## config.mk

```make
export PLATFORM = ihp-sg13g2
export DESIGN_NAME = fp_recip_scheduler
export DESIGN_NICKNAME = d
export VERILOG_FILES = /design/src/rtl/fp_recip_pkg.sv /design/src/rtl/fp_recip_lut.sv /design/src/rtl/fp_recip_rr_arbiter.sv /design/src/rtl/fp_recip_scheduler.sv
export SDC_FILE = /design/constraint.sdc
export NUM_CORES = 1
export LEC_CHECK = 0
export ABC_AREA = 1
export BUFFER_PORTS_ARGS = -buffer_cell sg13g2_buf_1
export CORE_MARGIN = 25
export CORE_UTILIZATION = 45
export DETAILED_ROUTE_END_ITERATION = 8
export PLACE_DENSITY = 0.7
export SLEW_MARGIN = 10
export SYNTH_ARGS = -nofsm -noshare
export SYNTH_HDL_FRONTEND = slang
export SYNTH_HIERARCHICAL = 1
export SYNTH_SLANG_ARGS = --single-unit
export TNS_END_PERCENT = 10
```

## constraint.sdc

```tcl
create_clock -name clk -period 6 [get_ports clk]
set_clock_uncertainty 0.05 [all_clocks]
set_input_delay 1.2 -clock clk [delete_from_list [all_inputs] [get_ports clk]]
set_output_delay 1.2 -clock clk [all_outputs]
set_load 0.01 [all_outputs]
```

## src/rtl/fp_recip_pkg.sv

```systemverilog
`default_nettype none
// ============================================================================
//  Module      : fp_recip_pkg
//  Description : Shared definitions for the FP12 -> FP16 reciprocal scheduler.
//                FP12 is E5M6 (bias 15), FP16 is E5M10 (bias 15).
//                Field layout of FP12: sign [11], exponent [10:6],
//                mantissa [5:0].
//  Revision    : 1.0  initial release
// ============================================================================
package fp_recip_pkg;

   localparam int FP12_W        = 12;
   localparam int FP12_SIGN_BIT = 11;
   localparam int FP12_EXP_HI   = 10;
   localparam int FP12_EXP_LO   = 6;
   localparam int FP12_MANT_HI  = 5;
   localparam int FP12_MANT_LO  = 0;

   localparam logic [4:0]  FP12_EXP_MAX = 5'h1F;
   localparam logic [15:0] FP16_POS_INF = 16'h7C00;
   localparam logic [15:0] FP16_QNAN    = 16'h7E00;

   typedef struct packed {
      logic       sign;
      logic [4:0] exp;
      logic [5:0] mant;
   } fp12_t;

endpackage : fp_recip_pkg
`default_nettype wire

```

## src/rtl/fp_recip_lut.sv

```systemverilog
`default_nettype none
// ============================================================================
//  Module      : fp_recip_lut
//  Description : Combinational FP12 -> FP16 reciprocal, table based.
//                Normal and subnormal FP12 inputs are handled; results that
//                overflow become inf, tiny results become FP16 subnormals.
//                Inf/NaN/zero inputs are not meaningful here and are
//                resolved by the caller.
//  Ports       : operand (FP12 in), result (FP16 out)
//  Revision    : 1.0  initial release
// ============================================================================
module fp_recip_lut
   import fp_recip_pkg::*;
(
   input  logic [11:0] operand,
   output logic [15:0] result
);

   fp12_t              op;
   logic [14:0]        rom [0:63];
   logic [2:0]         lead;
   logic [5:0]         mn;
   logic signed [7:0]  ee;
   logic signed [7:0]  ex;
   logic [14:0]        v;
   logic [9:0]         sig_n;
   logic [9:0]         sig_s0;
   logic [9:0]         sig_s1;

   assign op = fp12_t'(operand);

   // rom[m] = floor(2^20 / (64+m)): the reciprocal of 1.m with 3 spare bits
   // below the FP16 LSB. Entry 0 is 1.0 (the exact 2^13 scale) so that the
   // exponent bookkeeping below treats a zero fraction separately.
   genvar i;
   generate
      for (i = 0; i < 64; i++) begin : g_rom
         localparam logic [14:0] ROM_VAL = (i == 0) ? 15'd8192 :
                                           15'((32'd1 << 20) / (32'd64 + 32'(i)));
         assign rom[i] = ROM_VAL;
      end
   endgenerate

   // Subnormal inputs are renormalised so the table sees a 1.f value.
   always_comb begin
      lead = 3'd0;
      for (int k = 0; k < 6; k++) begin
         if (op.mant[k]) lead = 3'(k);
      end
      if (op.exp == 5'd0) begin
         mn = 6'(op.mant << (3'd6 - lead));
         ee = $signed({5'd0, lead}) - 8'sd5;
      end else begin
         mn = op.mant;
         ee = $signed({3'd0, op.exp});
      end
      ex = (mn == 6'd0) ? (8'sd30 - ee) : (8'sd29 - ee);
   end

   assign v = rom[mn];

   // Adding half an output LSB before truncating gives round-to-nearest;
   // the quotient 2^k/(64+m) is never exactly halfway, so no tie handling.
   assign sig_n  = 10'((v + 15'd4)  >> 3);
   assign sig_s0 = 10'((v + 15'd8)  >> 4);
   assign sig_s1 = 10'((v + 15'd16) >> 5);

   always_comb begin
      if (ex > 8'sd30)
         result = {op.sign, FP16_POS_INF[14:0]};
      else if (ex >= 8'sd1)
         result = {op.sign, ex[4:0], sig_n};
      else if (ex == 8'sd0)
         result = {op.sign, 5'd0, sig_s0};
      else if (ex == -8'sd1)
         result = {op.sign, 5'd0, sig_s1};
      else
         result = {op.sign, 15'd0};
   end

endmodule : fp_recip_lut
`default_nettype wire

```

## src/rtl/fp_recip_rr_arbiter.sv

```systemverilog
`default_nettype none
// ============================================================================
//  Module      : fp_recip_rr_arbiter
//  Description : Round-robin grant among NUM_REQ requesters. The search
//                starts one past the last accepted index and wraps; the
//                pointer moves only when the granted request is accepted.
//  Ports       : clk, rst_n, req (valids), update (accept strobe),
//                grant (one-hot, zero when idle), grant_idx
//  Revision    : 1.0  initial release
// ============================================================================
module fp_recip_rr_arbiter #(
   parameter  int NUM_REQ = 4,
   localparam int SRC_W   = $clog2(NUM_REQ)
) (
   input  logic               clk,
   input  logic               rst_n,
   input  logic [NUM_REQ-1:0] req,
   input  logic               update,
   output logic [NUM_REQ-1:0] grant,
   output logic [SRC_W-1:0]   grant_idx
);

   logic [SRC_W-1:0] ptr;
   logic [SRC_W-1:0] idx;
   logic             found;

   always_comb begin
      grant     = '0;
      grant_idx = '0;
      found     = 1'b0;
      idx       = '0;
      for (int i = 1; i <= NUM_REQ; i++) begin
         idx = SRC_W'((int'(ptr) + i) % NUM_REQ);
         if (!found && req[idx]) begin
            found     = 1'b1;
            grant_idx = idx;
         end
      end
      if (found) grant[grant_idx] = 1'b1;
   end

   // Reset to the last index so requester 0 wins the first search.
   always_ff @(posedge clk or negedge rst_n) begin
      if (!rst_n)
         ptr <= SRC_W'(NUM_REQ - 1);
      else if (update)
         ptr <= grant_idx;
   end

endmodule : fp_recip_rr_arbiter
`default_nettype wire

```

## src/rtl/fp_recip_scheduler.sv

```systemverilog
`default_nettype none
// ============================================================================
//  Module      : fp_recip_scheduler
//  Description : Shares one FP12 -> FP16 reciprocal unit among NUM_REQ
//                requesters. Round-robin arbitration, 2-stage pipeline with
//                full backpressure, special-operand resolution (inf/NaN/0).
//                Optional statistics counters: FP_RECIP_SCHED_STATS_EN.
//  Ports       : clk, rst_n (async, active-low)
//                req_valid/req_ready/req_operand/req_tag  request side
//                rsp_valid/rsp_ready/rsp_result/rsp_src/rsp_tag  response
//                stat_issued, stat_stall  counters (0 when feature absent)
//  Revision    : 1.0  initial release
// ============================================================================
module fp_recip_scheduler
   import fp_recip_pkg::*;
#(
   parameter  int NUM_REQ = 4,
   parameter  int TAG_W   = 4,
   localparam int SRC_W   = $clog2(NUM_REQ)
) (
   input  logic                     clk,
   input  logic                     rst_n,
   input  logic [NUM_REQ-1:0]       req_valid,
   output logic [NUM_REQ-1:0]       req_ready,
   input  logic [NUM_REQ*12-1:0]    req_operand,
   input  logic [NUM_REQ*TAG_W-1:0] req_tag,
   output logic                     rsp_valid,
   input  logic                     rsp_ready,
   output logic [15:0]              rsp_result,
   output logic [SRC_W-1:0]         rsp_src,
   output logic [TAG_W-1:0]         rsp_tag,
   output logic [31:0]              stat_issued,
   output logic [31:0]              stat_stall
);

   typedef struct packed {
      logic [15:0]      result;
      logic [SRC_W-1:0] src;
      logic [TAG_W-1:0] tag;
   } rsp_t;

   logic               adv1, adv2, accept;
   logic [NUM_REQ-1:0] grant;
   logic [SRC_W-1:0]   grant_idx;
   logic [11:0]        sel_operand;
   logic [TAG_W-1:0]   sel_tag;

   logic               s1_valid;
   logic [11:0]        s1_operand;
   logic [SRC_W-1:0]   s1_src;
   logic [TAG_W-1:0]   s1_tag;
   logic [15:0]        lut_result;
   logic [15:0]        s1_result;

   logic               s2_valid;
   rsp_t               s2_rsp;

   assign adv2 = !s2_valid || rsp_ready;
   assign adv1 = !s1_valid || adv2;

   fp_recip_rr_arbiter #(.NUM_REQ(NUM_REQ)) u_arb (
      .clk       (clk),
      .rst_n     (rst_n),
      .req       (req_valid),
      .update    (accept),
      .grant     (grant),
      .grant_idx (grant_idx)
   );

   // Ready is the grant qualified by pipeline space; it never feeds back
   // into the grant search. Held low while reset is asserted.
   assign req_ready = rst_n ? (grant & {NUM_REQ{adv1}}) : '0;
   assign accept    = |(req_valid & req_ready);

   always_comb begin
      sel_operand = '0;
      sel_tag     = '0;
      for (int i = 0; i < NUM_REQ; i++) begin
         if (grant[i]) begin
            sel_operand = req_operand[12*i +: 12];
            sel_tag     = req_tag[TAG_W*i +: TAG_W];
         end
      end
   end

   always_ff @(posedge clk or negedge rst_n) begin
      if (!rst_n) begin
         s1_valid   <= 1'b0;
         s1_operand <= '0;
         s1_src     <= '0;
         s1_tag     <= '0;
      end else if (adv1) begin
         s1_valid <= accept;
         if (accept) begin
            s1_operand <= sel_operand;
            s1_src     <= grant_idx;
            s1_tag     <= sel_tag;
         end
      end
   end

   fp_recip_lut u_lut (
      .operand (s1_operand),
      .result  (lut_result)
   );

   // Exponent all-ones: inf -> signed zero, NaN -> canonical qNaN.
   // Zero -> signed inf. Everything else comes straight from the table.
   always_comb begin
      s1_result = lut_result;
      if (s1_operand[FP12_EXP_HI:FP12_EXP_LO] == FP12_EXP_MAX) begin
         if (s1_operand[FP12_MANT_HI:FP12_MANT_LO] == '0)
            s1_result = {s1_operand[FP12_SIGN_BIT], 15'h0000};
         else
            s1_result = FP16_QNAN;
      end else if (s1_operand[FP12_EXP_HI:FP12_MANT_LO] == '0) begin
         s1_result = {s1_operand[FP12_SIGN_BIT], FP16_POS_INF[14:0]};
      end
   end

   always_ff @(posedge clk or negedge rst_n) begin
      if (!rst_n) begin
         s2_valid <= 1'b0;
         s2_rsp   <= '0;
      end else if (adv2) begin
         s2_valid <= s1_valid;
         if (s1_valid) s2_rsp <= '{result: s1_result, src: s1_src, tag: s1_tag};
      end
   end

   assign rsp_valid  = s2_valid;
   assign rsp_result = s2_rsp.result;
   assign rsp_src    = s2_rsp.src;
   assign rsp_tag    = s2_rsp.tag;

`ifdef FP_RECIP_SCHED_STATS_EN
   logic [31:0] issued_cnt;
   logic [31:0] stall_cnt;

   always_ff @(posedge clk or negedge rst_n) begin
      if (!rst_n) begin
         issued_cnt <= '0;
         stall_cnt  <= '0;
      end else begin
         if (accept && (issued_cnt != 32'hFFFF_FFFF))
            issued_cnt <= issued_cnt + 32'd1;
         if (s2_valid && !rsp_ready && (stall_cnt != 32'hFFFF_FFFF))
            stall_cnt <= stall_cnt + 32'd1;
      end
   end

   assign stat_issued = issued_cnt;
   assign stat_stall  = stall_cnt;
`else
   assign stat_issued = '0;
   assign stat_stall  = '0;
`endif

endmodule : fp_recip_scheduler
`default_nettype wire
```

# [Yosys cells after proc, flatten, opt, wreduce, memory -nomap -nowiden]
# Memories as Yosys holds them, arrays and structs flattened.
# Cells that the tools add are included.
# Widths: inputs -> output; s select.
[word_totals] ff_bits=44 romBits=960 input_bits=71 out_inout_bits=91 memories=1
[memory_table] name="(name not given)" words=64 word_bits=15 read_ports=1 rd_clocked_by_memory_dff=0 wr=0 line="fp_recip_lut.sv:60" text="assign v = rom[mn];"
[op_classes] add_sub_neg=11 magnitude_cmp=9 eq_ne=2 n_shift=1 n_mux=45 n_bitwise=3 reduce_logical=19
[op_table] op="$mux 15" n=5
[op_table] op="$mux 12" n=4
[op_table] op="$mux 16" n=2
[op_table] op="$mux 4" n=6
[op_table] op="$mux 10" n=2
[op_table] op="$mux 8" n=2
[op_table] op="$sub 6x8->8 const A" n=2
[op_table] op="$add 15x5->15 const B" n=1
[op_table] op="$lt 2x3->1 const B" n=5
[op_table] op="$add 14x4->14 const B" n=1
[op_table] op="$add 13x3->13 const B" n=1
[op_table] op="$logic_not 6->1" n=2
[op_table] op="$mux 3" n=4
[op_table] op="$logic_not 11->1" n=1
[op_table] op="$mux 1" n=10
[op_table] op="$and 4x4->4" n=2
[op_table] op="$bmux 1 s2" n=4
[op_table] op="$eq 8x1->1 const B" n=1
[op_table] op="$ge 8x2->1 const B" n=1
[op_table] op="$gt 8x6->1 const B" n=1
[op_table] op="$logic_not 8->1" n=1
[op_table] op="$mux 2" n=4
[op_table] op="$ge 7x7->1 const B" n=1
[op_table] op="$not 6->7" n=1
[op_table] op="15 further kinds" n=26

# [Logic depth before layout (Yosys ltp)]
# Gate-level depths: netlist (run 1).
[depth] word_depth=23 depth_mapped=26

# [Hierarchy]
# Netlist (run 1), hierarchy kept.
[modules_own_cells] module="fp_recip_scheduler" n_inst=1 cells_each=398 area_each_um2=5053.1 seq_area_each_um2=2057.5
[modules_own_cells] module="fp_recip_lut" n_inst=1 cells_each=365 area_each_um2=3068.0 seq_area_each_um2=0.0
[modules_own_cells] module="fp_recip_rr_arbiter" n_inst=1 cells_each=66 area_each_um2=694.9 seq_area_each_um2=98.0

# [Worst setup path after synthesis (run 1)]
# OpenSTA, ideal clock, no wires.
[synth_path] path_type="input -> output" start="input req_valid[2]" end="output req_ready[1]" arrival_ns=1.989 slack_ns=2.761 stages=13 path_cell_list="inv_1 nand2_2 nand2_2 nor2_2 nor2_2 nand2b_1 nor2b_1 nor2b_2 nand2_2 nor2_1 buf_4 nand2_1 nor2_1"
[synth_via] elab_chain_len=19
[synth_lines] item="start: declaration" line="fp_recip_scheduler.sv:23" text="input logic [NUM_REQ-1:0] req_valid,"
[synth_lines] item="$bmux 1 s2" line="fp_recip_rr_arbiter.sv:34" text="if (!found && req[idx]) begin"
[synth_lines] item="$mux 1 (not written as such)" line="fp_recip_rr_arbiter.sv:34"
[synth_lines] item="$mux 1" line="fp_recip_rr_arbiter.sv:34"
[synth_lines] item="$logic_not 1->1" line="fp_recip_rr_arbiter.sv:34"
[synth_lines] item="$logic_and 1x1->1" line="fp_recip_rr_arbiter.sv:34"
[synth_lines] item="$mux 1" line="fp_recip_rr_arbiter.sv:34"
[synth_lines] item="$logic_not 1->1" line="fp_recip_rr_arbiter.sv:34"
[synth_lines] item="$logic_and 1x1->1" line="fp_recip_rr_arbiter.sv:34"
[synth_lines] item="[... 4 more ...]"
[synth_lines] item="net grant_idx[1]" line="fp_recip_scheduler.sv:44" text="logic [SRC_W-1:0] grant_idx;"
[synth_lines] item="$lt 2x3->1 (not written as such) or $ge 2x1->1 (tied branches)" line="fp_recip_rr_arbiter.sv:39" text="if (found) grant[grant_idx] = 1'b1;"
[synth_lines] item="$logic_and 1x1->1 (not written as such)" line="fp_recip_rr_arbiter.sv:39"
[synth_lines] item="$mux 1 (not written as such)" line="fp_recip_rr_arbiter.sv:39"
[synth_lines] item="$demux 1 s2 *" line="fp_recip_rr_arbiter.sv:39"
[synth_lines] item="$mux 4 *" line="fp_recip_rr_arbiter.sv:39"
[synth_lines] item="net grant[1]" line="fp_recip_scheduler.sv:43" text="logic [NUM_REQ-1:0] grant;"
[synth_lines] item="$and 4x4->4 *" line="fp_recip_scheduler.sv:72" text="assign req_ready = rst_n ? (grant & {NUM_REQ{adv1}}) : '0;"
[synth_lines] item="$mux 4 *" line="fp_recip_scheduler.sv:72"
[synth_lines] item="end: declaration" line="fp_recip_scheduler.sv:24" text="output logic [NUM_REQ-1:0] req_ready,"
# Mark *: on every way through the listed nets, which the timed path passes. The rest lies on a longest branch. The select of a mux whose other input is x is not followed.

# [Worst setup path after layout (run 1)]
[layout_path] start="input req_valid[0]" end="output req_ready[2]"
# The elaborated chain is that of the path after synthesis.

==> results of run 1 <==
[layer usage]
layer / share of wire [%] / wire (µm) / vias up / GRT usage [%]
Metal3: 48 / 9330 / 111 / 12.3
Metal5: 0 / 0 / - / 0
Metal4: 2.9 / 577 / 0 / 0.0369
Metal1: - / - / 2774 / -
Metal2: 49 / 9670 / 2065 / 17.0
[tightest hold or removal path: stages, from the launching register on]
cell	delay [ns]
dfrbpq_1	0.17
nand2_1	0.04
o21ai_1	0.04
[state kept, by name, summed over array words and instances (netlist names)]
register,flops
s1_operand,12
u_arb/ptr,2
s1_src,2
rsp_src,2
s1_tag,4
s1_valid,1
rsp_tag,4
rsp_result,16
rsp_valid,1
[kinds of logic (layout without fill, tap and decap cells)]
| logic type | after synthesis | count (layout) | synth area share (%) |
|---|---|---|---|
| AO/OA/AOI/OAI | 117 | 117 | 12.6 |
| flip-flops | 44 | 44 | 24.4 |
| AND/OR/NAND/NOR | 476 | 476 | 45.4 |
| XOR/XNOR | 8 | 8 | 1.32 |
| other | 1 | 64 | 0.0823 |
| multiplexers | 6 | 6 | 1.23 |
| buffers and inverters | 177 | 242 | 14.9 |
[worst max path at each step]
stage | from | endpoint | slack (ns) | depth (start not counted)
after global routing | req_valid[1] | req_ready[1] | 2.33 | 11
after global placement | req_valid[0] | req_ready[1] | 2.53 | 12
final | req_valid[0] | req_ready[2] | 2.47 | 11
after floorplan | req_valid[2] | req_ready[1] | 2.76 | 13
after CTS | req_valid[0] | req_ready[2] | 2.49 | 11
after detailed placement | req_valid[0] | req_ready[2] | 2.49 | 11
[layout make-up]
class	count	area [µm²]	share of cell area, %
Multi-Input combinational cell	607	5340	54.8
Sequential cell	44	2160	22.1
Timing Repair Buffer	141	1020	10.5
Inverter	88	519	5.33
Tie cell	64	464	4.77
Clock buffer	9	212	2.18
Clock inverter	4	21.8	0.224
[cells in the final DEF (no fill, tap or decap), drive strengths merged, types with 5 or more instances in the layout]
| cell | n |
|---|---|
| nand2 | 266 |
| buf | 150 |
| inv | 92 |
| nor2 | 84 |
| nand3 | 72 |
| tielo | 64 |
| a21oi | 60 |
| o21ai | 48 |
| dfrbpq | 44 |
| nand2b | 23 |
| nor2b | 14 |
| nor3 | 9 |
| mux2 | 6 |
| xnor2 | 5 |
| a21o | 5 |
[stage by stage]
step / setup WS, ns / instances / area (µm²) / hold WS [ns]
3_3_place_gp: 2.53 / 944 / 9500 / 0.232
4_1_cts: 2.49 / 957 / 9730 / 0.241
5_1_grt: 2.33 / 957 / 9730 / 0.255
6_report: 2.47 / 957 / 9730 / 0.237
3_5_place_dp: 2.49 / 944 / 9500 / 0.232
2_1_floorplan: 2.76 / 892 / 9270 / 0.217
==> metrics.cfg, run 1 <==
[route]
avgRoutedWirePerCell_um = 20.5
wl_um = 19600
drc = 0
dr.pass1.iters = 4
vias = 4950
via_per_inst = 5.17
antenna_left = 0
drt_iter0_drc = 171

[synthesis]
synth.distinct_cells = 34
seq_area_frac_synth_pct = 24.4
yosysMostFrequentCell = nand2_1
dominantRegCellSynth = dfrbpq_1
synth_top_area_share_pct = 24.4
synthTopCellsByCount = nand2_1 (209), buf_1 (78), inv_1 (78)
synth.top_cells.by_area = dfrbpq_1 (24%), nand2_1 (17%), nand3_1 (7.4%), nand2_2 (7.0%), buf_1 (6.4%)
syn_area_um2 = 8820
synth_seq_cells = 44
syn_avg_cell_area_um2 = 10.6
yosysTopAreaCell = dfrbpq_1
syn_inst = 829
yosys_warnings = 5

[floorplanning]
initial_core_util_pct = 46.5
pin_count = 162
die_x_um = 190
num_rows = 36
die_area_um2 = 36100
coreArea_um2 = 18900
taps = 0
die_h_um = 190

[sta]
rsz0062_at_grt = no
setup_viol = 0
slew_viol_final = 0
period_needed_ns = 3.53
period_share_pct = 58.8
final.setup.tns_ns = 0
slew_headroom_pct = 88.0
drv_fanout = 0
hold_viol = 0
max_freq_mhz = 284
tightest_slew_ns = 0.300

[setup_path]
slowest_stage = nand4_1
required_ns = 4.75
critPathTopFamily = simple AND/OR/NAND/NOR gates
worst-path-buf-inv = 3
path_max_fanout = 7
worstReg2RegStart = s1_operand[3]$_DFFE_PN0P_
path_common_cell = nand2_1
crit_path_max_incr_delay_ns = 0.21
worstSetupStartpointType = input port
cp_data_arrival_time_ns = 2.28
cp-end-kind = output port
rr_worst_depth = 20
crit_chain = buf_1 > nand2b_1 > nand2_1 > nand2_1 > nand4_1 > nand2_2 > inv_2 > nor2_2 > nand2_1 > nor2_1 > buf_1
r2r_setup_slack_ns = 3.29
r2r_end = rsp_result[4]$_DFFE_PN0P_
crit_type = input port to output port

[worst_hold_path]
hp-start = rsp_result[10]$_DFFE_PN0P_
hold_path_end = rsp_result[10]$_DFFE_PN0P_
min_path_cells = 2
hp-class = flip-flop to flip-flop

[place]
place_congestion = 0.585
dp_hpwl_um = 17000
numPortBuffers = 97

[clocking]
htreeDepth = 3
cts_inserted_buffers = 9
cts_setup_buffers = 0
cts.sinks = 44
clkSlewWorstSetupHoldPaths_ns = 0.03
hold_buffers = 0
clock_path_buffers = 2
tritoncts = built
root_buffer = buf_8
clk_latency_ns = 0.17
cts_resized = 0

[final_layout]
nets = 1026
final_core_util_pct = 51.4
diodes = 0
fillCellCount = 1220
drive_above_1_share_pct = 10.9
syn_to_final_growth_pct = 10.4

[grt]
antenna_found_initial = 0
grt_util_all_layers_pct = 7.20
gr-total-overflow = 0
grt_pass1_wl_um = 31100
grt_max_degree = 9
grt_pass1_vias = 5102

[run]
cap_viol_max_count = 0

[run_status]
status = completed

Power of run 1 is not shown: default switching activity piles up to over one toggle a cycle in this logic, so the estimate is an artifact.
==> run 2: changes to the inputs <==
- clock period: 6 -> 3.6 ns (I/O delays scaled with it)
==> metrics.cfg, run 2 (synthesis gave the netlist of run 1 again) <==
[setup_path]
cp_data_arrival_time_ns = 1.88
cp-end-kind = output port
worstSetupStartpointType = input port
slowest_stage = nor2_1
crit_chain = buf_1 > nand2_1 > nand2_2 > nor2_2 > nand2b_1 > nor2b_1 > nor2b_2 > nand2_2 > nor2_1 > nand2_1 > nor2_1 > buf_1
crit_type = input port to output port
required_ns = 2.83
crit_path_max_incr_delay_ns = 0.22
path_max_fanout = 6

[sta]
rsz0062_at_grt = no
setup_viol = 0
tightest_slew_ns = 0.313
hold_viol = 0
slew_headroom_pct = 87.5
final.setup.tns_ns = 0
max_freq_mhz = 377
slew_viol_final = 0
drv_fanout = 0
period_needed_ns = 2.65
period_share_pct = 73.7

[run_status]
status = completed

[route]
dr.pass1.iters = 4
wl_um = 19800
drt_iter0_drc = 207
vias = 5032
drc = 0
avgRoutedWirePerCell_um = 20.7
via_per_inst = 5.26
antenna_left = 0

[clocking]
tritoncts = built
clock_path_buffers = 2
cts_inserted_buffers = 9
htreeDepth = 3
cts_resized = 0
cts.sinks = 44
clk_latency_ns = 0.17
root_buffer = buf_8
cts_setup_buffers = 0
clkSlewWorstSetupHoldPaths_ns = 0.03
hold_buffers = 0

[place]
dp_hpwl_um = 17100
placed_cell_area_um2 = 9500
place_congestion = 0.591
place_inst = 944
numPortBuffers = 97

[final_layout]
final_common_cell = nand2_1
diodes = 0
layout.cells.most_common_list = nand2_1 (209), buf_1 (141), inv_1 (82)
syn_to_final_growth_pct = 10.4
stdcell_area_um2 = 9730
largest_register_ffs = 16
drive_above_1_share_pct = 10.9
final_cells = 957
nets = 1026
fillCellCount = 1218

[floorplanning]
die_h_um = 190
coreArea_um2 = 18900
num_rows = 36
taps = 0
die_area_um2 = 36100
pin_count = 162
die_x_um = 190
initial_core_util_pct = 46.5

[worst_hold_path]
hp-class = flip-flop to flip-flop

[grt]
grt_max_degree = 9
antenna_found_initial = 0
grt_pass1_wl_um = 31200
grt_util_all_layers_pct = 7.25
gr-total-overflow = 0
grt_pass1_vias = 5157

[run]
cap_viol_max_count = 0

==> run 2: path summary, 6_finish.rpt <==
kind	startpoint	endpoint	slack [ns]	cells after the start
hold / removal	rsp_result[14]$_DFFE_PN0P_	rsp_result[14]$_DFFE_PN0P_	0.24	2
setup reg to reg	s1_operand[3]$_DFFE_PN0P_	rsp_result[3]$_DFFE_PN0P_	0.99	19
min in group asynchronous	rst_n	s1_src[0]$_DFFE_PN0P_	0.90	2
max in group asynchronous	rst_n	rsp_result[8]$_DFFE_PN0P_	2.08	4
hold reg to reg	rsp_result[14]$_DFFE_PN0P_	rsp_result[14]$_DFFE_PN0P_	0.24	2
setup / recovery	req_valid[1]	req_ready[1]	0.95	12
==> run 2: layout make-up <==
cell class                 instances  area, µm²  area share [%]
clock inverter                     4       21.8           0.224
timing repair buffer             141       1020            10.5
clock buffer                       9        212            2.18
tie                               64        464            4.77
inverter                          88        519            5.33
sequential                        44       2160            22.1
multi-input combinational        607       5340            54.8
==> run 2: worst max-delay path, delay by kind of cell <==
kind | cells | cell delay [ns]
AND/OR/NAND/NOR | 10 | 0.98
buffers and inverters | 2 | 0.18
==> run 2: metrics by stage <==
| stage | util, % | hold slack, ns | setup WS (ns) |
|---|---|---|---|
| 3_3_place_gp | 50.1 | 0.229 | 0.906 |
| 2_1_floorplan | - | 0.217 | 1.32 |
| 3_5_place_dp | 50.1 | 0.232 | 0.889 |
| 5_1_grt | 51.4 | 0.257 | 0.643 |
| 4_1_cts | 51.4 | 0.241 | 0.935 |
| 6_report | 51.4 | 0.239 | 0.948 |
==> run 2: metal layers <==
metal | routed length [µm] | global-route usage [%]
Metal2 | 9660 | 16.8
Metal3 | 9580 | 12.6
Metal4 | 544 | 0
Metal5 | 0 | 0
Power of run 2 is left out for the same reason.
==> run 3: changes to the inputs <==
- clock period: 3.6 -> 2.45 ns (I/O delays scaled with it)
==> metrics.cfg, run 3 (synthesis gave the netlist of run 1 again) <==
[run_status]
status = completed

[setup_path]
cp-end-kind = flip-flop
endpoint = rsp_result[2]$_DFFE_PN0P_
startpoint = s1_operand[5]$_DFFE_PN0P_
path_common_cell = nand2_1
worstSetupStartpointType = flip-flop
rr_worst_depth = 23
r2r_end = rsp_result[2]$_DFFE_PN0P_
crit_chain = inv_2 > nand2_2 > nand2_2 > buf_1 > nand2_1 > nand2_2 > nand2_1 > nand2_2 > nand2_1 > nand2_2 > nor2_2 > nand2_1 > nand2_1 > nand3_1 > nand2_1 > nand2_1 > o21ai_1 > nand2_1 > nor2_2 > nor2_1 > nor2_2 > nand3_1 > o21ai_1
slowest_stage = dfrbpq_2
crit_path_max_incr_delay_ns = 0.23
worstReg2RegStart = s1_operand[5]$_DFFE_PN0P_
r2r_setup_slack_ns = 0.15
cp_data_arrival_time_ns = 2.29
required_ns = 2.44
crit_type = flip-flop to flip-flop
path_max_fanout = 8

[floorplanning]
die_x_um = 190
coreArea_um2 = 18900
die_area_um2 = 36100
die_h_um = 190
taps = 0
pin_count = 162
num_rows = 36
initial_core_util_pct = 46.5

[route]
drt_iter0_drc = 242
avgRoutedWirePerCell_um = 21.2
wl_metal2_um = 10100
via_per_inst = 5.35
dr.pass1.iters = 4
vias = 5285
antenna_left = 0
wl_metal4_um = 795
drc = 0
wl_metal3_um = 10000
wl_um = 21000
top_layer = Metal4

[clocking]
root_buffer = buf_8
clk_latency_ns = 0.18
tritoncts = built
clkSlewWorstSetupHoldPaths_ns = 0.03
hold_buffers = 0
cts_inserted_buffers = 9
clock_path_buffers = 2
htreeDepth = 3
cts.sinks = 44

[sta]
tightest_slew_ns = 0.321
hold_viol = 0
slew_viol_final = 0
max_freq_mhz = 434
slew_headroom_pct = 87.2
period_needed_ns = 2.30
rsz0062_at_grt = yes
period_share_pct = 93.9
drv_fanout = 0
setup_viol = 0
whs_ns = 0.239

[worst_hold_path]
hp-class = flip-flop to flip-flop

[place]
place_inst = 960
dp_hpwl_um = 17800
place_congestion = 0.589
numPortBuffers = 97
placed_cell_area_um2 = 9630

[final_layout]
drive_above_1_share_pct = 13.4
final_cells = 988
syn_to_final_growth_pct = 13.8
final_common_cell = nand2_1
nets = 1057
stdcell_area_um2 = 10000
layout.cells.most_common_list = nand2_1 (206), buf_1 (159), inv_1 (81)
diodes = 0
largest_register_ffs = 16
final_core_util_pct = 53.0

[grt]
grt_max_degree = 9
grt_pass1_wl_um = 32200
grt_pass1_vias = 5281
antenna_found_initial = 0
gr-total-overflow = 0
grt_util_all_layers_pct = 7.55

[run]
cap_viol_max_count = 0

[run 3: final cells by class]
type	instances	area, µm²
Clock inverter	4	21.8
Fill cell	1207	8910
Clock buffer	9	212
Sequential cell	44	2160
Inverter	88	521
Timing Repair Buffer	172	1270
Tie cell	64	464
Multi-Input combinational cell	607	5380
[run 3: worst max-delay path: cells and delay by family (launching register included)]
family | cells | cell delay (ns)
AOI/OAI and AO/OA | 2 | 0.16
DFF | 1 | 0.23
and+or+nand+nor | 19 | 1.56
buffers and inverters | 2 | 0.17
[run 3: layer usage]
layer   track usage, %  vias up
Metal2            17.7     2275
Metal4               0        0
Metal5               0        -
Metal1               -     2841
Metal3            12.9      169
[run 3: worst min-delay path by stage]
stage	startpoint	endpoint	slack, ns	cells after the start
global placement	rsp_result[10]$_DFFE_PN0P_	rsp_result[10]$_DFFE_PN0P_	0.23	2
finish	rsp_result[10]$_DFFE_PN0P_	rsp_result[10]$_DFFE_PN0P_	0.24	2
global route	rsp_result[11]$_DFFE_PN0P_	rsp_result[11]$_DFFE_PN0P_	0.25	2
floorplan	s1_src[0]$_DFFE_PN0P_	s1_src[0]$_DFFE_PN0P_	0.22	2
detailed placement	rsp_result[13]$_DFFE_PN0P_	rsp_result[13]$_DFFE_PN0P_	0.23	2
CTS	rsp_result[13]$_DFFE_PN0P_	rsp_result[13]$_DFFE_PN0P_	0.24	2
[run 3: what timing repair did]
item	in CTS	in global routing
resized for setup	1	17
setup buffers	0	15
pin swaps	0	4
endpoints found under the setup margin	2	10
[run 3: per-stage QoR]
stage / TNS (ns) / setup WS, ns
after floorplan: 0 / 0.334
after global placement: 0 / 0.0607
after detailed placement: 0 / 0.00340
after CTS: 0 / 0.00677
after global routing: -0.280 / -0.0568
final: 0 / 0.148
Power of run 3 is left out for the same reason.
